### config.mk
export PLATFORM = asap7
export DESIGN_NAME = load_store_unit_flat
export DESIGN_NICKNAME = d
export VERILOG_FILES = /design/src/rtl/load_store_unit_pkg.sv /design/src/rtl/load_store_unit_if.sv /design/src/rtl/load_store_unit_align.sv /design/src/rtl/load_store_unit.sv /design/src/flat_wrapper.sv
export SDC_FILE = /design/constraint.sdc
export NUM_CORES = 1
export LEC_CHECK = 0
export ABC_AREA = 1
export ABC_CLOCK_PERIOD_IN_PS = 210
export BUFFER_PORTS_ARGS = -buffer_cell BUFx2_ASAP7_75t_R
export CAP_MARGIN = 20
export CORE_MARGIN = 2.5
export CORE_UTILIZATION = 45
export CORNER = BC
export DETAILED_ROUTE_END_ITERATION = 16
export GPL_TIMING_DRIVEN = 0
export MAX_ROUTING_LAYER = M5
export PLACE_DENSITY = 0.75
export SLEW_MARGIN = 30
export SYNTH_ARGS = -nofsm -noshare
export SYNTH_HDL_FRONTEND = slang
export SYNTH_SLANG_ARGS = --single-unit
### constraint.sdc
# times in ps, capacitances in fF
create_clock -name clk -period 210 [get_ports clk]
set_input_delay 42 -clock clk [delete_from_list [all_inputs] [get_ports clk]]
set_output_delay 42 -clock clk [all_outputs]
set_load 1 [all_outputs]
### src/rtl/load_store_unit_pkg.sv
`default_nettype none
// ============================================================================
// Package     : mips_pkg
// Description : Shared definitions for the MIPS load/store unit. Provides the
//               memory opcodes, FSM state encoding, access-size encoding, the
//               default bus timeout, and small decode helpers.
// Revision    : 1.0 - initial release
// ============================================================================
package mips_pkg;

    localparam logic [5:0] OP_LB  = 6'b100000;
    localparam logic [5:0] OP_LH  = 6'b100001;
    localparam logic [5:0] OP_LW  = 6'b100011;
    localparam logic [5:0] OP_LBU = 6'b100100;
    localparam logic [5:0] OP_LHU = 6'b100101;
    localparam logic [5:0] OP_SB  = 6'b101000;
    localparam logic [5:0] OP_SH  = 6'b101001;
    localparam logic [5:0] OP_SW  = 6'b101011;

    localparam int DEFAULT_TIMEOUT_CYCLES = 15;

    typedef enum logic [1:0] {
        ST_IDLE = 2'd0,
        ST_REQ  = 2'd1,
        ST_RESP = 2'd2
    } lsu_state_e;

    typedef enum logic [1:0] {
        SZ_BYTE = 2'd0,
        SZ_HALF = 2'd1,
        SZ_WORD = 2'd2
    } mem_size_e;

    typedef struct packed {
        logic      is_mem;
        logic      is_store;
        logic      is_signed;
        mem_size_e size;
    } mem_op_t;

    // Anything that is not one of the eight memory opcodes decodes as a no-op.
    function automatic mem_op_t decode_op(input logic [5:0] opcode);
        mem_op_t d;
        d           = '0;
        d.size      = SZ_WORD;
        case (opcode)
            OP_LB:  begin d.is_mem = 1'b1; d.is_signed = 1'b1; d.size = SZ_BYTE; end
            OP_LH:  begin d.is_mem = 1'b1; d.is_signed = 1'b1; d.size = SZ_HALF; end
            OP_LW:  begin d.is_mem = 1'b1; d.size = SZ_WORD; end
            OP_LBU: begin d.is_mem = 1'b1; d.size = SZ_BYTE; end
            OP_LHU: begin d.is_mem = 1'b1; d.size = SZ_HALF; end
            OP_SB:  begin d.is_mem = 1'b1; d.is_store = 1'b1; d.size = SZ_BYTE; end
            OP_SH:  begin d.is_mem = 1'b1; d.is_store = 1'b1; d.size = SZ_HALF; end
            OP_SW:  begin d.is_mem = 1'b1; d.is_store = 1'b1; d.size = SZ_WORD; end
            default: d.is_mem = 1'b0;
        endcase
        return d;
    endfunction

    function automatic logic is_aligned(input mem_size_e size, input logic [1:0] offset);
        case (size)
            SZ_BYTE: return 1'b1;
            SZ_HALF: return ~offset[0];
            default: return (offset == 2'b00);
        endcase
    endfunction

endpackage
`default_nettype wire

### src/rtl/load_store_unit_if.sv
`default_nettype none
// ============================================================================
// Interface   : load_store_unit_if
// Description : Data-memory bus between the load/store unit (master) and the
//               data memory (slave).
//   mem_req/mem_we  request and write strobe      mem_addr   word address
//   mem_wdata       lane-steered store data       mem_be     byte enables
//   mem_ack         completion from memory        mem_rdata  read word
// Revision    : 1.0 - initial release
// ============================================================================
interface load_store_unit_if;
    logic        mem_req;
    logic        mem_we;
    logic [31:0] mem_addr;
    logic [31:0] mem_wdata;
    logic [3:0]  mem_be;
    logic        mem_ack;
    logic [31:0] mem_rdata;

    modport master (
        output mem_req, mem_we, mem_addr, mem_wdata, mem_be,
        input  mem_ack, mem_rdata
    );

    modport slave (
        input  mem_req, mem_we, mem_addr, mem_wdata, mem_be,
        output mem_ack, mem_rdata
    );
endinterface
`default_nettype wire

### src/rtl/load_store_unit_align.sv
`default_nettype none
// ============================================================================
// Module      : ls_align
// Description : Purely combinational lane logic for big-endian memory access
//               (offset 0 = bits [31:24]).
//   Store side: st_size_i/st_offset_i/st_data_i -> be_o, wdata_o
//   Load side : ld_size_i/ld_signed_i/ld_offset_i/rdata_i -> result_o
// Revision    : 1.0 - initial release
// ============================================================================
module ls_align
    import mips_pkg::*;
(
    input  mem_size_e   st_size_i,
    input  logic [1:0]  st_offset_i,
    input  logic [31:0] st_data_i,
    output logic [3:0]  be_o,
    output logic [31:0] wdata_o,
    input  mem_size_e   ld_size_i,
    input  logic        ld_signed_i,
    input  logic [1:0]  ld_offset_i,
    input  logic [31:0] rdata_i,
    output logic [31:0] result_o
);

    logic [7:0]  w_byte;
    logic [15:0] w_half;

    // Store data is replicated across every lane; the byte enables pick the
    // lane the memory actually writes.
    always_comb begin
        be_o    = 4'b0000;
        wdata_o = 32'h0;
        case (st_size_i)
            SZ_BYTE: begin
                be_o    = 4'b1000 >> st_offset_i;
                wdata_o = {4{st_data_i[7:0]}};
            end
            SZ_HALF: begin
                be_o    = st_offset_i[1] ? 4'b0011 : 4'b1100;
                wdata_o = {2{st_data_i[15:0]}};
            end
            default: begin
                be_o    = 4'b1111;
                wdata_o = st_data_i;
            end
        endcase
    end

    always_comb begin
        w_byte   = 8'h0;
        w_half   = ld_offset_i[1] ? rdata_i[15:0] : rdata_i[31:16];
        result_o = rdata_i;
        case (ld_offset_i)
            2'd0:    w_byte = rdata_i[31:24];
            2'd1:    w_byte = rdata_i[23:16];
            2'd2:    w_byte = rdata_i[15:8];
            default: w_byte = rdata_i[7:0];
        endcase
        case (ld_size_i)
            SZ_BYTE: result_o = {{24{ld_signed_i & w_byte[7]}}, w_byte};
            SZ_HALF: result_o = {{16{ld_signed_i & w_half[15]}}, w_half};
            default: result_o = rdata_i;
        endcase
    end

endmodule
`default_nettype wire

### src/rtl/load_store_unit.sv
`default_nettype none
// ============================================================================
// Module      : load_store_unit
// Description : MEM-stage load/store unit. Decodes the memory opcode, checks
//               alignment, runs one request on the data bus with a timeout,
//               and formats load data.
//   clk, reset (async, active-low)
//   issue/instruction/address/store_data : MEM-stage instruction
//   stall           : hold upstream pipeline
//   load_result/load_valid : formatted load data and completion pulse
//   misaligned/bus_error   : one-cycle fault pulses
//   mem             : data-memory bus (master side)
// Revision    : 1.0 - initial release
// ============================================================================
module load_store_unit
    import mips_pkg::*;
#(
    parameter int TIMEOUT_CYCLES = DEFAULT_TIMEOUT_CYCLES
) (
    input  logic        clk,
    input  logic        reset,
    input  logic        issue,
    input  logic [31:0] instruction,
    input  logic [31:0] address,
    input  logic [31:0] store_data,
    output logic        stall,
    output logic [31:0] load_result,
    output logic        load_valid,
    output logic        misaligned,
    output logic        bus_error,
    load_store_unit_if.master mem
);

    localparam int              CNT_W    = $clog2(TIMEOUT_CYCLES + 1);
    localparam logic [CNT_W-1:0] CNT_LAST = CNT_W'(TIMEOUT_CYCLES - 1);

    lsu_state_e       state_q, state_d;
    logic [CNT_W-1:0] cnt_q, cnt_d;
    logic [31:0]      addr_q, wdata_q, load_result_q;
    logic [3:0]       be_q;
    logic             we_q, signed_q;
    mem_size_e        size_q;
    logic [1:0]       offset_q;
    logic             load_valid_q, misaligned_q, bus_error_q;

    mem_op_t     w_op;
    logic        w_aligned, w_start, w_misalign, w_ack, w_timeout;
    logic [3:0]  w_be;
    logic [31:0] w_wdata, w_ld_result;
    logic        w_unused_instr;

    assign w_op           = decode_op(instruction[31:26]);
    assign w_aligned      = is_aligned(w_op.size, address[1:0]);
    assign w_start        = (state_q == ST_IDLE) && issue && w_op.is_mem && w_aligned;
    assign w_misalign     = (state_q == ST_IDLE) && issue && w_op.is_mem && !w_aligned;
    assign w_ack          = (state_q == ST_REQ) && mem.mem_ack;
    assign w_timeout      = (state_q == ST_REQ) && !mem.mem_ack && (cnt_q == CNT_LAST);
    assign w_unused_instr = ^instruction[25:0];

    ls_align u_align (
        .st_size_i   (w_op.size),
        .st_offset_i (address[1:0]),
        .st_data_i   (store_data),
        .be_o        (w_be),
        .wdata_o     (w_wdata),
        .ld_size_i   (size_q),
        .ld_signed_i (signed_q),
        .ld_offset_i (offset_q),
        .rdata_i     (mem.mem_rdata),
        .result_o    (w_ld_result)
    );

    always_comb begin
        state_d = state_q;
        cnt_d   = cnt_q;
        case (state_q)
            ST_IDLE: begin
                if (w_start) begin
                    state_d = ST_REQ;
                    cnt_d   = '0;
                end
            end
            ST_REQ: begin
                if (mem.mem_ack) begin
                    state_d = ST_RESP;
                end else if (cnt_q == CNT_LAST) begin
                    state_d = ST_IDLE;
                end else begin
                    cnt_d = cnt_q + 1'b1;
                end
            end
            ST_RESP: state_d = ST_IDLE;
            default: state_d = ST_IDLE;
        endcase
    end

    always_ff @(posedge clk or negedge reset) begin
        if (!reset) begin
            state_q <= ST_IDLE;
            cnt_q   <= '0;
        end else begin
            state_q <= state_d;
            cnt_q   <= cnt_d;
        end
    end

    // Request attributes are frozen at IDLE->REQ so the bus stays stable while
    // upstream is free to change its inputs.
    always_ff @(posedge clk or negedge reset) begin
        if (!reset) begin
            addr_q        <= 32'h0;
            wdata_q       <= 32'h0;
            be_q          <= 4'b0000;
            we_q          <= 1'b0;
            signed_q      <= 1'b0;
            size_q        <= SZ_BYTE;
            offset_q      <= 2'b00;
            load_result_q <= 32'h0;
            load_valid_q  <= 1'b0;
            misaligned_q  <= 1'b0;
            bus_error_q   <= 1'b0;
        end else begin
            misaligned_q <= w_misalign;
            bus_error_q  <= w_timeout;
            load_valid_q <= w_ack && !we_q;
            if (w_start) begin
                addr_q   <= {address[31:2], 2'b00};
                wdata_q  <= w_wdata;
                be_q     <= w_be;
                we_q     <= w_op.is_store;
                signed_q <= w_op.is_signed;
                size_q   <= w_op.size;
                offset_q <= address[1:0];
            end
            // Read data is only valid on the ack cycle, so format it then.
            if (w_ack && !we_q) begin
                load_result_q <= w_ld_result;
            end
        end
    end

    assign mem.mem_req   = (state_q == ST_REQ);
    assign mem.mem_we    = (state_q == ST_REQ) && we_q;
    assign mem.mem_be    = (state_q == ST_REQ) ? be_q : 4'b0000;
    assign mem.mem_addr  = addr_q;
    assign mem.mem_wdata = wdata_q;

    // Loads release the pipeline in RESP so the next instruction picks up
    // the result; stores hold it one more cycle.
    assign stall       = w_start || (state_q == ST_REQ) || ((state_q == ST_RESP) && we_q);
    assign load_result = load_result_q;
    assign load_valid  = load_valid_q;
    assign misaligned  = misaligned_q;
    assign bus_error   = bus_error_q;

endmodule
`default_nettype wire

### src/flat_wrapper.sv
// flat-port wrapper written by rule: the top's interface ports become plain ports
module load_store_unit_flat import mips_pkg::*;
#(
    parameter int TIMEOUT_CYCLES = DEFAULT_TIMEOUT_CYCLES
)
  (clk, reset, issue, instruction, address, store_data, stall, load_result, load_valid, misaligned, bus_error, mem_mem_req, mem_mem_we, mem_mem_addr, mem_mem_wdata, mem_mem_be, mem_mem_ack, mem_mem_rdata);
  load_store_unit_if mem_i ();
  input  logic clk;
  input  logic reset;
  input  logic issue;
  input  logic [31:0] instruction;
  input  logic [31:0] address;
  input  logic [31:0] store_data;
  output logic stall;
  output logic [31:0] load_result;
  output logic load_valid;
  output logic misaligned;
  output logic bus_error;
  output wire logic [$bits(mem_i.mem_req)-1:0] mem_mem_req;
  output wire logic [$bits(mem_i.mem_we)-1:0] mem_mem_we;
  output wire logic [$bits(mem_i.mem_addr)-1:0] mem_mem_addr;
  output wire logic [$bits(mem_i.mem_wdata)-1:0] mem_mem_wdata;
  output wire logic [$bits(mem_i.mem_be)-1:0] mem_mem_be;
  input wire logic [$bits(mem_i.mem_ack)-1:0] mem_mem_ack;
  input wire logic [$bits(mem_i.mem_rdata)-1:0] mem_mem_rdata;
  assign mem_mem_req = mem_i.mem_req;
  assign mem_mem_we = mem_i.mem_we;
  assign mem_mem_addr = mem_i.mem_addr;
  assign mem_mem_wdata = mem_i.mem_wdata;
  assign mem_mem_be = mem_i.mem_be;
  assign mem_i.mem_ack = mem_mem_ack;
  assign mem_i.mem_rdata = mem_mem_rdata;
  load_store_unit #(.TIMEOUT_CYCLES(TIMEOUT_CYCLES)) u_core (.clk(clk), .reset(reset), .issue(issue), .instruction(instruction), .address(address), .store_data(store_data), .stall(stall), .load_result(load_result), .load_valid(load_valid), .misaligned(misaligned), .bus_error(bus_error), .mem(mem_i));
endmodule
# Yosys cells after proc, flatten, opt, wreduce, memory -nomap -nowiden
# Cells that the tools add are included.
[word_totals]
register_bits = 113
inputBits = 132
elab_cells = 85
[op_classes]
addsub = 1
n_eq_ne = 19
shift = 1
n_mux = 20
n_bitwise = 3
n_reduce_logical = 28
[ops]
columns = ["op", "count"]
rows = [
  ["32-bit one-hot mux with 2 select lines", 2],
  ["6-bit == test (second input constant)", 8],
  ["8-bit one-hot mux with 3 select lines", 1],
  ["4-bit 2-to-1 mux", 5],
  ["16-bit 2-to-1 mux", 1],
  ["4-bit one-hot mux with 2 select lines", 2],
  ["1-bit logical AND", 10],
  ["2-bit logical NOT", 5],
  ["3-bit OR reduction", 3],
  ["2-bit by 1-bit == test with 1-bit output (second input constant)", 4],
  ["2-bit one-hot mux with 2 select lines", 2],
  ["8-bit OR reduction", 1],
  ["2-bit 2-to-1 mux", 3],
  ["4-bit by 1-bit adder with 4-bit output (second input constant)", 1],
  ["2-bit == test (second input constant)", 2],
  ["4-bit == test (second input constant)", 1],
  ["2-bit inequality test (second input constant)", 2],
  ["4-bit AND reduction", 1],
  ["4-bit by 2-bit >> shifter with 4-bit output (first input constant)", 1],
  ["1-bit logical NOT", 3],
  ["1-bit 2-to-1 mux", 3],
  ["3-bit by 1-bit inequality test with 1-bit output (second input constant)", 1],
  ["1-bit AND", 2],
  ["1-bit logical OR", 2],
  ["6 further kinds", 6],
]

# Depth between registers and ports, before layout
# Gate-level depths: netlist (run 1).
[logic_depth]
ltp_word = 8
depth_mapped = 10
mapped_depth_nobuf = 9

# Cells and area by module
# Synthesis (run 1) repeated with hierarchy kept, for this count alone.
[hier_totals]
cells_unflattened = 802
hier_area_um2 = 101.375
[by_module_without_submodules]
columns = ["mod", "instances", "cells_per_inst", "area_each_um2", "seq_area_each_um2"]
rows = [
  ["load_store_unit", 1, 602, 80.365, 42.836],
  ["ls_align", 1, 200, 21.010, 0.000],
]

# Least setup slack after synthesis (run 1)
# No wires, ideal clock.
[synth_timing]
kind = "input to output"
start = "input port instruction[27]"
end = "output port stall"
arrival_time_ps = 165.6
path_slack_ps = 2.4
cell_stages = 8
n_path_buf = 2
cell_sequence = "BUFx6f -> AND2x2 -> NAND3x1 -> NAND2x1 -> OAI21x1 -> NOR2x1 -> BUFx6f -> OR3x1"
[synth_via]
elab_chain_len = 8
[synth_lines]
columns = ["item", "line", "rtl"]
rows = [
  ["start, declared", "flat_wrapper.sv:11", "input logic [31:0] instruction;"],
  ["6-bit == test", "load_store_unit_pkg.sv:46", "case (opcode)"],
  ["3-bit OR reduction (no line)", "-", ""],
  ["2-bit one-hot mux with 2 select lines", "load_store_unit_pkg.sv:46", ""],
  ["2-bit by 1-bit == test with 1-bit output / 2-bit logical NOT (equally long branches)", "load_store_unit_pkg.sv:61", "case (size)"],
  ["1-bit one-hot mux with 2 select lines", "load_store_unit_pkg.sv:61", ""],
  ["1-bit logical AND (*)", "load_store_unit.sv:54", "assign w_start = (state_q == ST_IDLE) && issue && w_op.is_mem && w_aligned;"],
  ["1-bit logical OR (*) (2 in a row)", "load_store_unit.sv:150", "assign stall = w_start || (state_q == ST_REQ) || ((state_q == ST_RESP) && we_q);"],
  ["end, declared", "flat_wrapper.sv:14", "output logic stall;"],
]
# Mark *: on every way between the ends. The rest lies on a longest branch, timed or not.

# Worst setup path in the final report (run 1)
[layout_timing]
start = "register u_core.state_q[1]"
end = "output port stall"
[layout_via]
elab_chain_len = 6
[layout_lines]
columns = ["item", "line", "rtl"]
rows = [
  ["start, declared", "load_store_unit.sv:37", "lsu_state_e state_q, state_d;"],
  ["start signal, assigned", "load_store_unit.sv:102", "state_q <= state_d;"],
  ["2-bit logical NOT", "load_store_unit.sv:54", ""],
  ["1-bit logical AND (3 in a row)", "load_store_unit.sv:54", ""],
  ["1-bit logical OR", "load_store_unit.sv:150", ""],
  ["1-bit logical OR (*)", "load_store_unit.sv:150", ""],
]
# Marks and branches as above.

==> results of run 1 <==
==> logic make-up (layout without fill, tap and decap cells) <==
kind of cell	Yosys count	count (layout)	synth area share, %
other	2	115	0.0911
DFF	113	113	44.6
xor gates and xnor gates	1	1	0.167
AOI/OAI and AO/OA	196	196	24.2
and+or+nand+nor	197	197	20.1
buffers and inverters	189	509	10.8
==> layout make-up <==
type	count	area, sq um	share of cell area [%]
clock buffers	25	4.90	3.72
tie cells	115	5.03	3.82
multi-input cells	394	43.0	32.7
flip-flops and latches	113	42.8	32.5
well taps	106	3.09	2.35
inverters	153	6.79	5.16
repair buffers	291	22.2	16.8
plain buffers	34	3.43	2.60
clock inverters	6	0.496	0.376
==> cell usage in the layout (no fill, tap or decap), types with 7 or more instances in the layout <==
| cell type | Yosys | final |
|---|---|---|
| AND2x2 | 38 | 38 |
| DFFASRHQNx1 | 113 | 113 |
| BUFx10 | 0 | 16 |
| BUFx2 | 18 | 288 |
| AOI221x1 | 7 | 7 |
| NOR2x1 | 19 | 17 |
| NAND2x2 | 28 | 29 |
| AOI21x1 | 42 | 42 |
| TIEHIx1 | 1 | 113 |
| OAI21x1 | 78 | 78 |
| OA21x2 | 24 | 24 |
| AOI22x1 | 18 | 18 |
| AND3x1 | 20 | 19 |
| BUFx3 | 10 | 24 |
| NAND2x1 | 81 | 80 |
| INVx1 | 151 | 148 |
| AO21x1 | 18 | 18 |
==> sequential cells by signal (all words and copies together) (netlist names) <==
| register | cells |
|---|---|
| u_core.load_result | 32 |
| u_core.size_q | 2 |
| u_core.we_q | 1 |
| u_core.offset_q | 2 |
| u_core.misaligned | 1 |
| u_core.mem.mem_addr | 30 |
| u_core.load_valid | 1 |
| u_core.cnt_q | 4 |
| u_core.signed_q | 1 |
| u_core.be_q | 4 |
| u_core.state_q | 2 |
| u_core.bus_error | 1 |
| u_core.mem.mem_wdata | 32 |
==> report_power, final <==
part           leakage (nW)  internal, mW  total, mW  switching [mW]
logic                  54.9         0.535       1.13           0.590
registers              13.4          1.07       1.22           0.156
clock network          4.98         0.662       1.02           0.355
total                  73.2          2.26       3.37            1.10
==> repair_timing <==
action	CTS	global route
pin swaps	1	1
endpoints found under the hold margin	77	1
setup buffers	7	5
setup endpoints to repair	17	17
gates resized for setup	22	2
hold buffers	69	1
==> worst max-delay path by stage <==
stage	slack (ps)	to	depth (start not counted)
floorplan	2	stall	8
global placement	-33	stall	9
detailed placement	-34	stall	9
CTS	-39	stall	7
global route	-29	stall	5
finish	-19	stall	5
==> metrics by stage <==
stage                     setup slack [ps]  util, %  hold slack (ps)  cell area, sq um  total power [mW]
after CTS                            -38.8     63.3            0.958               132              3.38
after global placement               -32.8     57.3             37.6               119              2.32
final                                -19.3     63.4             3.38               132              3.37
after global routing                 -28.7     63.4            0.369               132              3.49
after detailed placement             -33.8     57.7             37.9               120              2.33
after floorplan                       2.37        -             25.1               101              1.91
==> routing by layer <==
layer | part of all wire, % | GRT usage, % | routed length (um) | vias up
M4 | 12 | 4.06 | 315 | 136
M1 | - | - | - | 2907
M3 | 45 | 15.2 | 1160 | 464
M7 | 0 | - | 0 | -
M6 | 0 | - | 0 | 0
M2 | 36 | 17.0 | 932 | 3975
M5 | 7.5 | 3.84 | 195 | 0
==> worst max-delay path, delay by kind of cell, from the launching register on <==
family                 cells  cell delay (ps)
AOI/OAI and AO/OA          1                7
DFF                        1               45
buffers and inverters      1               14
and+or+nand+nor            3               61
==> impl_metrics.csv, run 1 <==
group,metric,value,unit
critical_path,start_kind,"flip-flop",
critical_path,path_class,"reg2out",
critical_path,crit_arrival,187,ps
cells_and_area,diodes,0,
critical_path,crit_path_max_incr_delay,45,ps
synth,synthFlopType,"DFFASRHQNx1",
synth,ys_types,32,
cells_and_area,nets,1251,
synth,synth-seq-area-share,44.6,%
critical_path,r2r-end,"u_core.load_result[26]$_DFFE_PN0P_",
critical_path,cp-end-kind,"output pin",
sta,final_hold_viol_count,0,
clock_tree,clock_sinks,113,
global_routing,grt_overflow,0,
synth,synth_area_leaders,"DFFASRHQNx1, OAI21x1, NAND2x1",
place,dp.cells,1127,
route,wirelength,2600,um
route,drt_iter0_markers,136,
sta,rsz0062_at_grt,"yes",
clock_tree,clk_latency,60,ps
clock_tree,cts_tree,"built",
critical_path,crit_required,168,ps
sta,slew_violations,0,
synth,yosysTopAreaCell,"DFFASRHQNx1",
synth,synth_commonest_cells,"INVx1, DFFASRHQNx1, NAND2x1",
global_routing,grt_pass1_wl,3930,um
place,gp_congestion,0.615,
floorplanning,rows,53,
route,drc,0,
floorplanning,die_w,19.6,um
power_and_ir_drop,ir_worst_vdd,7680,uV
power_and_ir_drop,p_leak,73.2,nW
sta,final.setup_skew,3.80,ps
hold_path,holdPathEnd,"u_core.mem.mem_wdata[20]$_DFFE_PN0P_",
synth,synth_cells,698,
clock_tree,htreeDepth,4,
sta,fin_setup_tns,-44.9,ps
global_routing,grt_use_total,10.6,%
outcome,status,"finished with violations",
cells_and_area,drive_gt1_share,41.1,%
clock_tree,path_clk_slew,11,ps
route,vias,7482,
power_and_ir_drop,p_per_area,25500,mW/mm^2
place,dp_hpwl,2050,um
synth,syn_area,96.0,sq um
critical_path,regToRegSetupSlack,6,ps
synth,synthMostInstantiatedCell,"INVx1",
floorplanning,pin_count,238,
route,drt_first_pass_iters,4,
sta,min_period,229,ps
synth,syn_area_per_cell,0.138,sq um
flow_run,maxCapViolCount,0,
critical_path,cp_max_fo,3,
cells_and_area,n_fill_cell,1131,
hold_path,holdPathStages,4,
critical_path,slowest_stage,"DFFASRHQNx1",
floorplanning,coreArea,208,sq um
critical_path,r2r_start,"u_core.offset_q[1]$_DFFE_PN0P_",
sta,finalSetupViolCount,7,
place,io_buffers,208,
sta,layout_setup_ws,-19.3,ps
sta,max_freq,4.36,GHz
cells_and_area,finalNonFillerCells,1237,
sta,tightest_slew,85.2,ps
synth,async_reset_ff_share,100,%
clock_tree,clockBufferDepth,2,
outcome,violations,"setup timing",
critical_path,path_cells,"AND3x4, OAI21x1, NOR2x1, OR3x1, BUFx3",
global_routing,first_global_vias,6991,
sta,finalCritPeriodShare,109,%
synth,yosys_warnings,1,
route,ant_nets,0,
floorplanning,die_area,384,sq um
global_routing,grt_max_degree,54,
hold_path,hp-class,"in2reg",
synth,ys_seq_elements,113,
hold_path,min_from,"store_data[20]",
sta,slew_headroom,73.4,%
clock_tree,cts_buffers,17,
critical_path,cp-startpoint,"u_core.state_q[1]$_DFFE_PN0P_",
route,wl_per_cell,2.10,um
cells_and_area,syn2layout_area_growth,37.3,%
route,routed_via_density,6.05,
critical_path,rr_worst_depth,8,
synth,synth.top_cell.area_share,44.6,%
floorplanning,die_y,19.6,um
clock_tree,cts-root-buf,"BUFx4",
floorplanning,start_util,46.2,%
No activity file was read; power rests on OpenSTA's default activity.
==> inputs of run 2 (changes only) <==
--- a/config.mk
+++ b/config.mk
@@ -15,7 +15,7 @@
 export DETAILED_ROUTE_END_ITERATION = 16
 export GPL_TIMING_DRIVEN = 0
 export MAX_ROUTING_LAYER = M5
-export PLACE_DENSITY = 0.75
+export PLACE_DENSITY_LB_ADDON = 0.3
 export SLEW_MARGIN = 30
 export SYNTH_ARGS = -nofsm -noshare
 export SYNTH_HDL_FRONTEND = slang
==> impl_metrics.csv, run 2 (synthesis gave the netlist of run 1 again) <==
group,metric,value,unit
sta,finalSetupViolCount,6,
route,drc,0,
flow_run,maxCapViolCount,0,
critical_path,crit_path_max_incr_delay,46,ps
sta,whs,2.71,ps
cells_and_area,finalNonFillerCells,1239,
floorplanning,die_area,384,sq um
place,dp_hpwl,2080,um
sta,slew_violations,0,
place,io_buffers,208,
critical_path,slowest_stage,"DFFASRHQNx1",
global_routing,grt_max_degree,51,
route,vias,7562,
global_routing,grt_overflow,0,
critical_path,worst-path-buf-inv,1,
floorplanning,start_util,46.2,%
critical_path,path_class,"reg2out",
place,dp.cells,1127,
place,gp_congestion,0.600,
sta,max_freq,4.27,GHz
clock_tree,htreeDepth,4,
global_routing,first_global_vias,7060,
global_routing,grt_pass1_wl,3940,um
route,routed_via_density,6.10,
power_and_ir_drop,p_per_area,25600,mW/mm^2
clock_tree,path_clk_slew,10,ps
hold_path,holdPathEnd,"u_core.mem.mem_wdata[20]$_DFFE_PN0P_",
clock_tree,cts_tree,"built",
sta,layout_setup_ws,-24.0,ps
route,drt_iter0_markers,149,
cells_and_area,layout_common_cells,"BUFx2, INVx1, DFFASRHQNx1, TIEHIx1, NAND2x1",
hold_path,hp-class,"in2reg",
clock_tree,clk_latency,58,ps
cells_and_area,nets,1252,
critical_path,cp-end-kind,"output pin",
cells_and_area,diodes,0,
critical_path,crit_required,168,ps
route,wirelength,2600,um
clock_tree,clockBufferDepth,2,
critical_path,r2r-end,"u_core.load_result[23]$_DFFE_PN0P_",
floorplanning,coreArea,208,sq um
clock_tree,cts-root-buf,"BUFx4",
cells_and_area,syn2layout_area_growth,37.4,%
clock_tree,clock_sinks,113,
sta,tightest_slew,115,ps
critical_path,crit_arrival,192,ps
critical_path,r2r_start,"u_core.offset_q[1]$_DFFE_PN0P_",
hold_path,holdPathStages,4,
sta,min_period,234,ps
route,wl_per_cell,2.10,um
critical_path,crit_family,"simple AND/OR/NAND/NOR gates",
floorplanning,die_y,19.6,um
sta,final.setup_skew,2.93,ps
clock_tree,cts_buffers,17,
cells_and_area,final_common_cell,"BUFx2",
hold_path,min_from,"store_data[20]",
floorplanning,die_w,19.6,um
place,placed_area,120,sq um
floorplanning,pin_count,238,
critical_path,start_kind,"flip-flop",
power_and_ir_drop,ir_worst_vdd,7740,uV
sta,finalCritPeriodShare,111,%
critical_path,regToRegSetupSlack,9,ps
sta,slew_headroom,64.1,%
cells_and_area,finish.instance_area,132,sq um
route,ant_nets,0,
outcome,status,"finished with violations",
cells_and_area,drive_gt1_share,41.2,%
power_and_ir_drop,p_leak,73.1,nW
critical_path,rr_worst_depth,8,
outcome,violations,"setup timing",
sta,rsz0062_at_grt,"yes",
critical_path,cp_max_fo,4,
sta,fin_setup_tns,-42.5,ps
critical_path,path_cells,"AND3x4, OAI21x1, NOR2x1, OR3x1, BUFx3",
floorplanning,rows,53,
route,drt_first_pass_iters,4,
sta,final_hold_viol_count,0,
cells_and_area,n_fill_cell,1152,
global_routing,grt_use_total,10.6,%
[run 2: changes by cell type in the layout (fill, tap and decap cells not counted)]
cell,previous run,this run
INVx4,1,2
INVx2,4,3
INVx5,2,1
BUFx3,24,22
INVx3,4,5
BUFx2,288,292
[run 2: layout make-up]
type	instances	area (sq um)	area share, %
Tap cell	106	3.09	2.34
Sequential cell	113	42.8	32.5
Buffer	34	3.43	2.60
Timing Repair Buffer	292	22.2	16.8
Multi-Input combinational cell	394	43.0	32.6
Tie cell	115	5.03	3.81
Clock inverter	6	0.481	0.365
Inverter	153	6.81	5.16
Clock buffer	26	4.97	3.77
[run 2: how the worst max path moves through the flow]
| stage | startpoint | endpoint | slack (ps) | cells after the start |
|---|---|---|---|---|
| global placement | instruction[31] | stall | -32 | 9 |
| CTS | u_core.state_q[1]$_DFFE_PN0P_ | stall | -38 | 7 |
| global route | u_core.state_q[1]$_DFFE_PN0P_ | stall | -32 | 5 |
| detailed placement | instruction[31] | stall | -34 | 9 |
| finish | u_core.state_q[1]$_DFFE_PN0P_ | stall | -24 | 5 |
| floorplan | instruction[27] | stall | 2 | 8 |
[run 2: worst min-delay path, stage by stage]
cell and delay, ps:
BUFx2 10, AND2x2 13, AOI21x1 6, OAI21x1 6
[run 2: repair_timing]
| item | 4_1_cts | 5_1_grt |
|---|---|---|
| endpoints found under the hold margin | 102 | 7 |
| gates resized for setup | 19 | 6 |
| hold buffers | 68 | 5 |
| endpoints found under the setup margin | 18 | 36 |
| setup buffers | 7 | 4 |
| pin swaps | 2 | 2 |
[run 2: stage by stage]
step	setup WS, ps	util (%)	power (mW)
2_1_floorplan	2.37	-	1.91
3_3_place_gp	-32.4	57.3	2.32
3_5_place_dp	-34.3	57.7	2.33
4_1_cts	-38.3	63.2	3.39
5_1_grt	-31.9	63.4	3.49
6_report	-24.0	63.4	3.37
[run 2: where the power goes]
group / switching [mW] / internal (mW)
logic: 0.589 / 0.536
registers: 0.155 / 1.07
clock network: 0.356 / 0.668
[run 2: layer usage]
metal	up-vias	global-route usage (%)	wire, um
M1	2910	-	-
M2	3990	16.8	888
M3	513	15.3	1170
M4	149	3.84	323
M5	0	4.24	212
M6	0	-	0
M7	-	-	0
